File: config.mk
export PLATFORM = ihp-sg13g2
export DESIGN_NAME = mem_port_arbiter
export DESIGN_NICKNAME = d
export VERILOG_FILES = /design/src/rtl/mem_port_arbiter.sv
export SDC_FILE = /design/constraint.sdc
export NUM_CORES = 1
export LEC_CHECK = 0
export BUFFER_PORTS_ARGS = -buffer_cell sg13g2_buf_2
export CORE_UTILIZATION = 53
export CTS_CLUSTER_SIZE = 5
export DETAILED_ROUTE_END_ITERATION = 7
export PLACE_DENSITY_LB_ADDON = 0.2
export SETUP_SLACK_MARGIN = 0.05
export SYNTH_ARGS = -nofsm -noshare
export SYNTH_HDL_FRONTEND = slang
export SYNTH_SLANG_ARGS = --single-unit
File: constraint.sdc
create_clock -name clk -period 6.75 [get_ports clk]
set_input_delay 0.3375 -clock clk [delete_from_list [all_inputs] [get_ports clk]]
set_output_delay 0.3375 -clock clk [all_outputs]
set_load 0.005 [all_outputs]
File: src/rtl/mem_port_arbiter.sv
// rtl/mem_port_arbiter.sv - single-port RAM arbiter between instruction fetch and load/store
// Load/store has priority; fetch wins after MAX_WAIT consecutive lost arbitrations.

module mem_port_arbiter #(
    parameter int ADDR_W   = 12,
    parameter int DATA_W   = 32,
    parameter int RD_LAT   = 1,
    parameter int MAX_WAIT = 4
) (
    input  logic              clk,
    input  logic              rst,

    input  logic              if_req,
    input  logic [ADDR_W-1:0] if_addr,
    output logic              if_gnt,
    output logic              if_rvalid,
    output logic [DATA_W-1:0] if_rdata,

    input  logic              ls_req,
    input  logic              ls_we,
    input  logic [ADDR_W-1:0] ls_addr,
    input  logic [DATA_W-1:0] ls_wdata,
    output logic              ls_gnt,
    output logic              ls_rvalid,
    output logic [DATA_W-1:0] ls_rdata,

    output logic              mem_en,
    output logic              mem_we,
    output logic [ADDR_W-1:0] mem_addr,
    output logic [DATA_W-1:0] mem_wdata,
    input  logic [DATA_W-1:0] mem_rdata
);

    localparam logic [2:0] LP_RD_LAT   = 3'(RD_LAT);
    localparam logic [3:0] LP_MAX_WAIT = 4'(MAX_WAIT);

    typedef enum logic [1:0] {
        S_IDLE  = 2'd0,
        S_ISSUE = 2'd1,
        S_WAIT  = 2'd2
    } state_t;

    state_t r_state;
    state_t w_next_state;

    logic [2:0] r_wait_cnt;
    logic [3:0] r_starve_cnt;
    logic       r_owner_ls;

    logic w_any_req;
    logic w_pick_ls;
    logic w_pick_if;
    logic w_sample;
    logic w_capture;

    logic              w_nx_mem_en;
    logic              w_nx_mem_we;
    logic [ADDR_W-1:0] w_nx_mem_addr;
    logic [DATA_W-1:0] w_nx_mem_wdata;
    logic              w_nx_if_gnt;
    logic              w_nx_ls_gnt;
    logic              w_nx_if_rvalid;
    logic              w_nx_ls_rvalid;

    assign w_any_req = if_req | ls_req;
    assign w_pick_ls = ls_req & ~(if_req & (r_starve_cnt == LP_MAX_WAIT));
    assign w_pick_if = if_req & ~w_pick_ls;
    assign w_sample  = (r_state == S_IDLE) & w_any_req;
    // Last WAIT cycle: mem_rdata is valid exactly now.
    assign w_capture = (r_state == S_WAIT) & (r_wait_cnt <= 3'd1);

    always_ff @(posedge clk or posedge rst) begin
        if (rst) begin
            r_state <= S_IDLE;
        end else begin
            r_state <= w_next_state;
        end
    end

    always_comb begin
        w_next_state = r_state;
        case (r_state)
            S_IDLE: begin
                if (w_any_req) begin
                    w_next_state = S_ISSUE;
                end
            end
            S_ISSUE: begin
                w_next_state = mem_we ? S_IDLE : S_WAIT;
            end
            S_WAIT: begin
                if (r_wait_cnt <= 3'd1) begin
                    w_next_state = S_IDLE;
                end
            end
            default: begin
                w_next_state = S_IDLE;
            end
        endcase
    end

    // Next values for the registered outputs; ISSUE outputs are decided in IDLE.
    always_comb begin
        w_nx_mem_en    = 1'b0;
        w_nx_mem_we    = 1'b0;
        w_nx_mem_addr  = '0;
        w_nx_mem_wdata = '0;
        w_nx_if_gnt    = 1'b0;
        w_nx_ls_gnt    = 1'b0;
        w_nx_if_rvalid = 1'b0;
        w_nx_ls_rvalid = 1'b0;
        if (w_sample) begin
            w_nx_mem_en = 1'b1;
            w_nx_if_gnt = w_pick_if;
            w_nx_ls_gnt = w_pick_ls;
            if (w_pick_ls) begin
                w_nx_mem_addr = ls_addr;
                w_nx_mem_we   = ls_we;
                if (ls_we) begin
                    w_nx_mem_wdata = ls_wdata;
                end
            end else begin
                w_nx_mem_addr = if_addr;
            end
        end
        if (w_capture) begin
            w_nx_if_rvalid = ~r_owner_ls;
            w_nx_ls_rvalid = r_owner_ls;
        end
    end

    always_ff @(posedge clk or posedge rst) begin
        if (rst) begin
            mem_en    <= 1'b0;
            mem_we    <= 1'b0;
            mem_addr  <= '0;
            mem_wdata <= '0;
            if_gnt    <= 1'b0;
            ls_gnt    <= 1'b0;
            if_rvalid <= 1'b0;
            ls_rvalid <= 1'b0;
        end else begin
            mem_en    <= w_nx_mem_en;
            mem_we    <= w_nx_mem_we;
            mem_addr  <= w_nx_mem_addr;
            mem_wdata <= w_nx_mem_wdata;
            if_gnt    <= w_nx_if_gnt;
            ls_gnt    <= w_nx_ls_gnt;
            if_rvalid <= w_nx_if_rvalid;
            ls_rvalid <= w_nx_ls_rvalid;
        end
    end

    always_ff @(posedge clk or posedge rst) begin
        if (rst) begin
            r_wait_cnt   <= '0;
            r_starve_cnt <= '0;
            r_owner_ls   <= 1'b0;
        end else begin
            if (r_state == S_ISSUE && !mem_we) begin
                r_wait_cnt <= LP_RD_LAT;
            end else if (r_state == S_WAIT) begin
                r_wait_cnt <= r_wait_cnt - 3'd1;
            end
            if (w_sample) begin
                r_owner_ls <= w_pick_ls;
                if (w_pick_if) begin
                    r_starve_cnt <= '0;
                end else if (if_req && r_starve_cnt != LP_MAX_WAIT) begin
                    r_starve_cnt <= r_starve_cnt + 4'd1;
                end
            end
        end
    end

    // Read data registers hold until the next capture for the same port.
    always_ff @(posedge clk or posedge rst) begin
        if (rst) begin
            if_rdata <= '0;
            ls_rdata <= '0;
        end else if (w_capture) begin
            if (r_owner_ls) begin
                ls_rdata <= mem_rdata;
            end else begin
                if_rdata <= mem_rdata;
            end
        end
    end

endmodule

==> run_results.csv, run 1 <==
group,metric,value,unit
floorplanning,core.rowCount,33,
critical_path,crit_path_top_delay_cell,"dfrbpq_1",
sta,fin_worst_skew,0.008588,ns
critical_path,cp_num_cells,8,
critical_path,cp.required,7.04,ns
power,sequentialPowerShare,57.9,%
finish,syn2layout_area_growth,31.24,%
yosys,avgSynthCellArea,26.49,um^2
sta,whs,0.07183,ns
clock_tree,htreeDepth,5,
finish,multiInputGateArea,2253,um^2
clock_tree,cts.sinks,124,
power,powerDensity,220.2,nW/um^2
critical_path,path_cells,"nand2b_2 -> nor3_2 -> nand2_2 -> buf_1 -> buf_1 -> buf_1 -> buf_1 -> mux2_1",
min_path,hp-class,"input pin to flip-flop",
critical_path,reg2reg_slack,5.13,ns
status,status,"finished with violations",
grt,grt_pass1_wl,26400,um
yosys,synth_seq_area_share,69.91,%
clock_tree,cts_hold_buf,0,
critical_path,cp-end-kind,"flip-flop",
power,fin_total_pwr,2.511,mW
floorplanning,start_util,54.56,%
finish,fin_area,11400,um^2
min_path,hp-start,"ls_wdata[10]",
routing,first_iter_violations,142,
critical_path,crit_top_cell,"buf_1",
critical_path,crit_start,"r_state[0]$_DFFE_PP0P_",
yosys,synth.distinct_cells,27,
yosys,synth_seq_cells,124,
power,peakVddDrop,3.228,mV
finish,instances_no_fill,609,
placement,dp_hpwl,14310,um
sta,tns,0,ns
clock_tree,cts_made_buffers,49,
routing,viasPerCell,5.540,
clock_tree,postCtsSetupRepairBufs,0,
grt,antenna_found_initial,0,
critical_path,critPathTopFamily,"buffers and inverters",
critical_path,endpoint,"ls_rdata[8]$_DFFE_PP0P_",
placement,dp_slack,4.999,ns
placement,port_buffers,206,
critical_path,crit_buf_inv,4,
critical_path,cp_max_fo,7,
finish,n_antenna_cell,0,
sta,fin_ws,5.128,ns
clock_tree,cts_tree,"built",
sta,drv_fanout,1,
grt,track_usage,8.931,%
floorplanning,dieArea,26580,um^2
sta,period_needed,1.622,ns
finish,layout_commonest_cell,"buf_2",
power,p_int,2.012,mW
floorplanning,core-area,15930,um^2
placement,placed_cells,556,
routing,routedWlPerCell,29.42,um
yosys,syn_inst,328,
clock_tree,cts.clk_slew.worst_paths,0.04,ns
yosys,ys_warn_count,1,
critical_path,cp.arrival,1.91,ns
yosys,synthesis.area,8689,um^2
sta,grt_setup_unrepaired,"no",
placement,gp_congestion,0.5554,
sta,finalCritPeriodShare,24.02,%
critical_path,start_kind,"flip-flop",
status,violations,"fanout limit",
finish,num-fill-cells,700,
routing,drc_errors,0,
clock_tree,clk_latency,0.41,ns
critical_path,crit_type,"flip-flop to flip-flop",
routing,routed_wl,17920,um
clock_tree,cts_root_buf,"buf_4",
power,pwr-share-clk,22.0,%
sta,final-setup-viol-count,0,
sta,maxSlewViolCount,0,
floorplanning,tap_cells,0,
routing,drt.antenna.violating_nets,0,
grt,grt_max_degree,17,
finish,nNetsFinal,700,
power,sw_frac_of_total,19.86,%
finish,drive_gt1_share,43.19,%
power,pwr-share-comb,20.1,%
critical_path,r2r-end,"ls_rdata[8]$_DFFE_PP0P_",
routing,vias,3374,
run,maxCapViolations,0,
finish,final_cell_mix,"206 x buf_2, 124 x dfrbpq_1, 62 x mux2_1",
sta,hold_viol_final,0,
grt,gr-total-overflow,0,
floorplanning,ios,207,
critical_path,worstRegToRegCells,8,
finish,utilization,71.60,%
critical_path,critPathMaxStageDelay,0.23,ns
power,total_leakage_power,370.9,nW
sta,slew_headroom,81.17,%
floorplanning,die_y,163.0,um
clock_tree,cts_buffer_depth,3,
power,switching_power,0.4986,mW
critical_path,reg2reg_from,"r_state[0]$_DFFE_PP0P_",
clock_tree,post_cts_resized,0,
floorplanning,die_x,163.0,um
placement,dpl_cell_area,10530,um^2
sta,max_clock_freq,0.6167,GHz
finish,seqCellArea,6075,um^2
yosys,syn_nets,421,
grt,grt_pass1_vias,3590,
sta,worst_pin_slew,0.4723,ns
routing,dr.pass1.iters,4,
-- cells in the mapped netlist (all sizes together) --
cell type,number,share of area (%)
dfrbpq,124,70
or2,2,0.23
mux2,65,14
nor2,3,0.25
nand4,1,0.13
buf,18,3.7
o21ai,17,1.8
inv,7,0.44
and2,33,3.4
nor3,3,0.40
and4,1,0.17
or4,2,0.33
a21o,1,0.15
nand2,9,0.79
nand3,16,1.7
nand2b,4,0.48
nor4,3,0.50
a21oi,19,2.0
-- worst min-delay path by stage --
stage	endpoint	slack [ns]	cells after the start
2_1_floorplan	ls_gnt$_DFF_PP0_	0.28	1
3_3_place_gp	r_owner_ls$_DFFE_PP0P_	0.31	2
3_5_place_dp	ls_rdata[14]$_DFFE_PP0P_	0.31	1
4_1_cts	mem_wdata[7]$_DFF_PP0_	0.06	2
5_1_grt	mem_wdata[10]$_DFF_PP0_	0.04	2
6_report	mem_wdata[10]$_DFF_PP0_	0.07	2
-- cell type report --
cell class | instances | area share, %
sequential | 124 | 53.27
multi-input combinational | 179 | 19.76
timing repair buffer | 246 | 18.93
clock buffer | 49 | 7.510
inverter | 7 | 0.3341
clock inverter | 4 | 0.1909
-- power by group through the flow --
stage	logic (mW)	clock network [mW]	registers, mW
3_3_place_gp	0.498	0	1.46
5_1_grt	0.548	0.598	1.48
2_1_floorplan	0.276	0	1.45
6_report	0.504	0.553	1.45
3_5_place_dp	0.505	0	1.47
4_1_cts	0.510	0.560	1.46
-- per-layer routing --
layer   vias up  wire, um  global-route usage [%]
Metal5        -         0                       0
Metal2     1547     10450                   23.87
Metal1     1791         -                       -
Metal3       36      7329                   13.02
Metal4        0       137                 0.05171
-- worst reg2reg max path: cells and delay by family, from the launching register on --
| kind | cells | stage delay [ns] |
|---|---|---|
| DFF | 1 | 0.23 |
| muxes | 1 | 0.20 |
| buffers and inverters | 4 | 0.84 |
| and+or+nand+nor | 3 | 0.23 |
-- sequential cells by signal, indices dropped and copies added (netlist names) --
name	cells
r_starve_cnt	4
ls_gnt	1
mem_en	1
r_state	2
if_rvalid	1
if_gnt	1
if_rdata	32
mem_we	1
r_wait_cnt	3
mem_addr	12
ls_rvalid	1
r_owner_ls	1
ls_rdata	32
mem_wdata	32
-- kinds of logic (layout without fill, tap and decap cells) --
group,count (synthesis),in the layout,share of synthesized area [%]
buffers and inverters,25,306,4.155
and+or+nand+nor,77,77,8.394
DFF,124,124,69.91
muxes,65,65,13.64
AOI/OAI and AO/OA,37,37,3.905
(Power assumes the default switching activity.)
==> run 2, diff against run 1 <==
--- a/config.mk
+++ b/config.mk
@@ -6,7 +6,7 @@
 export NUM_CORES = 1
 export LEC_CHECK = 0
 export BUFFER_PORTS_ARGS = -buffer_cell sg13g2_buf_2
-export CORE_UTILIZATION = 53
+export CORE_UTILIZATION = 49
 export CTS_CLUSTER_SIZE = 5
 export DETAILED_ROUTE_END_ITERATION = 7
 export PLACE_DENSITY_LB_ADDON = 0.2
==> constraint.sdc (replaced) <==
create_clock -name clk -period 1.6 [get_ports clk]
set_input_delay 0.08 -clock clk [delete_from_list [all_inputs] [get_ports clk]]
set_output_delay 0.08 -clock clk [all_outputs]
set_load 0.005 [all_outputs]
==> run 2 against run 1 <==
Net effect: the run still ends with fanout limit unresolved; global-route usage up 0.87 points; flip-flop and latch count unchanged; critical path depth down 2; sequential power grew to 4.2 times the previous value; combinational power grew to 4.8 times the previous value; sequential share of layout area decreased by 6.7 points; non-clock buffer count increased by 106; first-iteration DRC count increased by 44%; final area up 14%; cell count up 17%.
==> run_results.csv, run 2 (same netlist as run 1, synthesis figures left out) <==
group,metric,value,unit
sta,drv_fanout,1,
clock_tree,cts.clk_slew.worst_paths,0.04,ns
finish,fin_area,13040,um^2
clock_tree,cts.sinks,124,
sta,maxSlewViolCount,0,
floorplanning,die_x,168.2,um
floorplanning,ios,207,
placement,gp_congestion,0.5731,
grt,grt_pass1_wl,30970,um
placement,port_buffers,206,
routing,drt.antenna.violating_nets,0,
critical_path,start_kind,"flip-flop",
clock_tree,cts_made_buffers,49,
routing,dr.pass1.iters,4,
grt,grt_pass1_vias,4135,
floorplanning,start_util,51.03,%
run,maxCapViolations,0,
floorplanning,core-area,17030,um^2
routing,first_iter_violations,205,
power,peakVddDrop,11.25,mV
sta,max_clock_freq,0.6808,GHz
sta,fin_ws,0.1311,ns
power,p_int,8.717,mW
critical_path,crit_type,"flip-flop to flip-flop",
finish,syn2layout_area_growth,50.07,%
sta,hold_viol_final,0,
power,sequentialPowerShare,56.1,%
sta,worst_pin_slew,0.2428,ns
sta,finalCritPeriodShare,91.81,%
placement,dp_hpwl,14490,um
finish,reg.largest.list,"if_rdata: 32 flops, ls_rdata: 32 flops, mem_wdata: 32 flops",
sta,grt_setup_unrepaired,"no",
routing,drc_errors,0,
sta,period_needed,1.469,ns
clock_tree,cts_root_buf,"buf_4",
min_path,hp-class,"input pin to flip-flop",
finish,seqCellArea,6075,um^2
finish,num-fill-cells,638,
routing,vias,3896,
finish,layout_commonest_cell,"buf_2",
finish,multiInputGateArea,2253,um^2
power,total_leakage_power,381.7,nW
routing,viasPerCell,5.449,
sta,tns,0,ns
critical_path,cp.required,1.90,ns
floorplanning,die_y,168.2,um
placement,dpl_cell_area,10600,um^2
floorplanning,dieArea,28280,um^2
sta,final-setup-viol-count,0,
grt,grt_max_degree,17,
placement,placed_cells,561,
floorplanning,core.rowCount,34,
power,switching_power,2.202,mW
critical_path,cp-end-kind,"flip-flop",
clock_tree,htreeDepth,5,
floorplanning,tap_cells,0,
power,sw_frac_of_total,20.16,%
clock_tree,clk_latency,0.42,ns
clock_tree,cts_tree,"built",
status,violations,"fanout limit",
finish,instances_no_fill,715,
grt,track_usage,9.805,%
critical_path,cp.arrival,1.76,ns
power,pwr-share-clk,21.7,%
clock_tree,cts_buffer_depth,3,
finish,drive_gt1_share,38.32,%
finish,n_antenna_cell,0,
status,status,"finished with violations",
power,powerDensity,837.3,nW/um^2
finish,nNetsFinal,806,
critical_path,cp_max_fo,8,
finish,utilization,76.59,%
routing,routed_wl,20710,um
routing,routedWlPerCell,28.96,um
grt,gr-total-overflow,0,
grt,antenna_found_initial,0,
sta,slew_headroom,90.32,%
finish,final_cell_mix,"212 x buf_2, 124 x dfrbpq_1, 90 x dlygate4sd3_1",
sta,fin_worst_skew,0.008236,ns
placement,dp_slack,0.2533,ns
power,pwr-share-comb,22.2,%
run 2: changes by cell type in the layout (fill, tap and decap cells not counted):
cell,change
dlygate4sd3_1,+90
buf_2,+6
buf_1,+6
inv_1,-1
buf_8,+1
inv_2,+1
buf_4,+3
run 2: stage by stage:
| stage | power [mW] | hold slack [ns] |
|---|---|---|
| finish | 10.92 | 0.02749 |
| global route | 11.42 | 0.01426 |
| CTS | 10.91 | 0.01945 |
| floorplan | 7.261 | 0.1665 |
| detailed placement | 8.347 | 0.2310 |
| global placement | 8.276 | 0.2303 |
run 2: path summary, 6_finish.rpt:
path | start | endpoint | slack (ns) | cells past startpoint
worst min register to register | ls_rdata[29]$_DFFE_PP0P_ | ls_rdata[29]$_DFFE_PP0P_ | 0.32 | 1
worst min-delay path | ls_we | mem_wdata[24]$_DFF_PP0_ | 0.03 | 3
worst max-delay path | r_starve_cnt[2]$_DFFE_PP0P_ | mem_addr[4]$_DFF_PP0_ | 0.13 | 6
min in group asynchronous | rst | ls_rdata[12]$_DFFE_PP0P_ | 0.30 | 3
max in group asynchronous | rst | if_rdata[8]$_DFFE_PP0P_ | 0.72 | 6
worst max register to register | r_starve_cnt[2]$_DFFE_PP0P_ | mem_addr[4]$_DFF_PP0_ | 0.13 | 6
run 2: area by class of cell:
| cell class | count | share of cell area (%) |
|---|---|---|
| multi-input combinational | 179 | 17.28 |
| timing repair buffer | 352 | 29.09 |
| inverter | 7 | 0.3061 |
| clock inverter | 4 | 0.1670 |
| sequential | 124 | 46.58 |
| clock buffer | 49 | 6.567 |
run 2: worst max-delay path, cell delays in order, from the launching register on:
cell	delay, ns
dfrbpq_1	0.23
nand2_1	0.11
nor4_2	0.20
buf_2	0.18
o21ai_1	0.09
a21oi_1	0.12
dlygate4sd3_1	0.40
run 2: power groups by stage:
stage                     clock network [mW]  registers (mW)  logic (mW)
final                                   2.37            6.13        2.42
after global routing                    2.57            6.21        2.64
after CTS                               2.39            6.13        2.39
after detailed placement                   0            6.17        2.18
after global placement                     0            6.15        2.13
after floorplan                            0            6.10        1.16
run 2: layer usage:
layer   track usage, %  wire (um)  vias up
Metal1               -          -     2011
Metal2           26.51      11820     1797
Metal3           14.01       8439       86
Metal4          0.1932        444        2
Metal5               0          6        -
run 2: timing repair:
action,in CTS,in global routing
hold buffers,90,0
setup endpoints to repair,0,8
endpoints found under the hold margin,113,0
setup buffers,0,11
gates resized for setup,0,3
==> run 3, diff against run 2 <==
--- a/config.mk
+++ b/config.mk
@@ -6,6 +6,7 @@
 export NUM_CORES = 1
 export LEC_CHECK = 0
 export BUFFER_PORTS_ARGS = -buffer_cell sg13g2_buf_2
+export CORE_ASPECT_RATIO = 0.7
 export CORE_UTILIZATION = 49
 export CTS_CLUSTER_SIZE = 5
 export DETAILED_ROUTE_END_ITERATION = 7
==> run 3 against run 2 <==
Net effect: the run still ends with fanout limit unresolved; total power grew 16%; flip-flop and latch count stayed put; critical endpoint is now mem_addr[0]$_DFF_PP0_; largest power group unchanged; clock-buffer cell count stayed put; combinational power hardly changed; sequential share of layout area is 1.8 points lower; largest cell class unchanged; clock power is 75% higher; clock skew barely moved.
==> run_results.csv, run 3 (same netlist as run 1, synthesis figures left out) <==
group,metric,value,unit
sta,final-setup-viol-count,0,
sta,grt_setup_unrepaired,"no",
sta,period_needed,1.430,ns
grt,gr-total-overflow,0,
finish,final_cell_mix,"210 x buf_2, 124 x dfrbpq_1, 89 x dlygate4sd3_1",
critical_path,crit_buf_inv,3,
critical_path,cp.arrival,1.67,ns
critical_path,cp.required,1.84,ns
critical_path,crit_start,"r_starve_cnt[2]$_DFFE_PP0P_",
placement,gp_congestion,0.5558,
floorplanning,core-area,17420,um^2
clock_tree,cts_made_buffers,49,
min_path,hp-start,"ls_we",
min_path,hp-class,"input pin to flip-flop",
critical_path,critPathMaxStageDelay,0.40,ns
sta,maxSlewViolCount,0,
finish,multiInputGateArea,2253,um^2
routing,viasPerCell,5.531,
routing,vias,3894,
clock_tree,clk_latency,0.36,ns
finish,instances_no_fill,704,
critical_path,crit_type,"flip-flop to flip-flop",
routing,drc_errors,0,
sta,fin_ws,0.1699,ns
power,powerDensity,934.0,nW/um^2
sta,fin_worst_skew,0.008172,ns
routing,dr.pass1.iters,4,
placement,dp_hpwl,14060,um
floorplanning,die_x,194.2,um
sta,slew_headroom,90.09,%
placement,port_buffers,206,
routing,routed_wl,21300,um
finish,reg.largest.list,"if_rdata: 32 flops, ls_rdata: 32 flops, mem_wdata: 32 flops",
sta,drv_fanout,1,
routing,drt.antenna.violating_nets,0,
clock_tree,cts.sinks,124,
power,peakVddDrop,5.826,mV
finish,utilization,77.97,%
routing,first_iter_violations,168,
critical_path,path_cells,"nand2_1 -> or4_1 -> buf_1 -> buf_4 -> nand3_1 -> a21oi_1 -> dlygate4sd3_1",
status,status,"finished with violations",
floorplanning,dieArea,28430,um^2
sta,max_clock_freq,0.6992,GHz
grt,grt_pass1_wl,32000,um
critical_path,cp_max_fo,8,
finish,syn2layout_area_growth,56.28,%
status,violations,"fanout limit",
finish,layout_commonest_cell,"buf_2",
clock_tree,cts.clk_slew.worst_paths,0.02,ns
critical_path,critPathTopFamily,"buffers and inverters",
floorplanning,start_util,49.89,%
finish,n_antenna_cell,0,
floorplanning,tap_cells,0,
critical_path,cp-end-kind,"flip-flop",
grt,grt_max_degree,17,
sta,worst_pin_slew,0.2485,ns
sta,finalCritPeriodShare,89.38,%
finish,drive_gt1_share,38.49,%
finish,seqCellArea,6075,um^2
placement,placed_cells,560,
floorplanning,core.rowCount,29,
sta,tns,0,ns
grt,grt_pass1_vias,4097,
floorplanning,ios,207,
routing,routedWlPerCell,30.26,um
clock_tree,cts_root_buf,"buf_8",
floorplanning,die_y,146.4,um
routing,metal4_length,318,um
critical_path,reg2reg_from,"r_starve_cnt[2]$_DFFE_PP0P_",
finish,num-fill-cells,607,
power,total_leakage_power,395.3,nW
placement,dp_slack,0.3246,ns
grt,track_usage,10.05,%
finish,nNetsFinal,795,
clock_tree,cts_tree,"built",
run,maxCapViolations,0,
routing,wl_metal3,8361,um
clock_tree,cts_buffer_depth,3,
routing,metal2_length,12620,um
clock_tree,htreeDepth,5,
critical_path,crit_path_top_delay_cell,"dlygate4sd3_1",
grt,antenna_found_initial,0,
critical_path,start_kind,"flip-flop",
sta,hold_viol_final,0,
sta,whs,0.03650,ns
-- run 3: changes by cell type in the layout (fill, tap and decap cells not counted), sizes merged --
cell and delta:
buf -10, dlygate4sd3 -1
-- run 3: tightest hold or removal path, cell delays in order --
cell and delay (ns):
buf_2 0.06, and4_1 0.13, and2_1 0.09
-- run 3: worst paths after layout --
check | to | slack, ns | cells past startpoint
max | mem_addr[0]$_DFF_PP0_ | 0.17 | 7
min | mem_wdata[12]$_DFF_PP0_ | 0.04 | 3
max reg2reg | mem_addr[0]$_DFF_PP0_ | 0.17 | 7
min reg2reg | if_rdata[15]$_DFFE_PP0P_ | 0.31 | 1
max in group asynchronous | ls_gnt$_DFF_PP0_ | 1.07 | 4
min in group asynchronous | ls_rdata[28]$_DFFE_PP0P_ | 0.14 | 3
-- run 3: what timing repair did --
action,in CTS,in global routing
endpoints found under the setup margin,0,7
hold endpoints to repair,111,0
setup buffers,0,2
gates resized for setup,0,2
hold buffers,89,0
-- run 3: through the flow --
stage / total power [mW] / area, um^2
3_5_place_dp: 8.319 / 10580
4_1_cts: 12.66 / 13560
2_1_floorplan: 7.261 / 8691
5_1_grt: 13.19 / 13580
3_3_place_gp: 8.277 / 10580
6_report: 12.68 / 13580
-- run 3: report_power, final --
| group | switching, mW | total (mW) | internal [mW] |
|---|---|---|---|
| clock | 1.17 | 4.14 | 2.96 |
| sequential | 0.417 | 6.15 | 5.73 |
| combinational | 0.914 | 2.40 | 1.48 |
| total | 2.50 | 12.7 | 10.2 |
-- run 3: layer usage --
layer	part of all wire [%]	vias up	track usage, %
Metal5	0	-	0
Metal2	59	1841	27.39
Metal3	39	69	14.11
Metal4	1.5	0	0
Metal1	-	1984	-
-- run 3: final cells by class --
type	instances	share of cell area, %
clock buffer	49	11.08
clock inverter	4	0.1603
inverter	7	0.2940
multi-input combinational	179	16.60
sequential	124	44.74
timing repair buffer	341	27.14
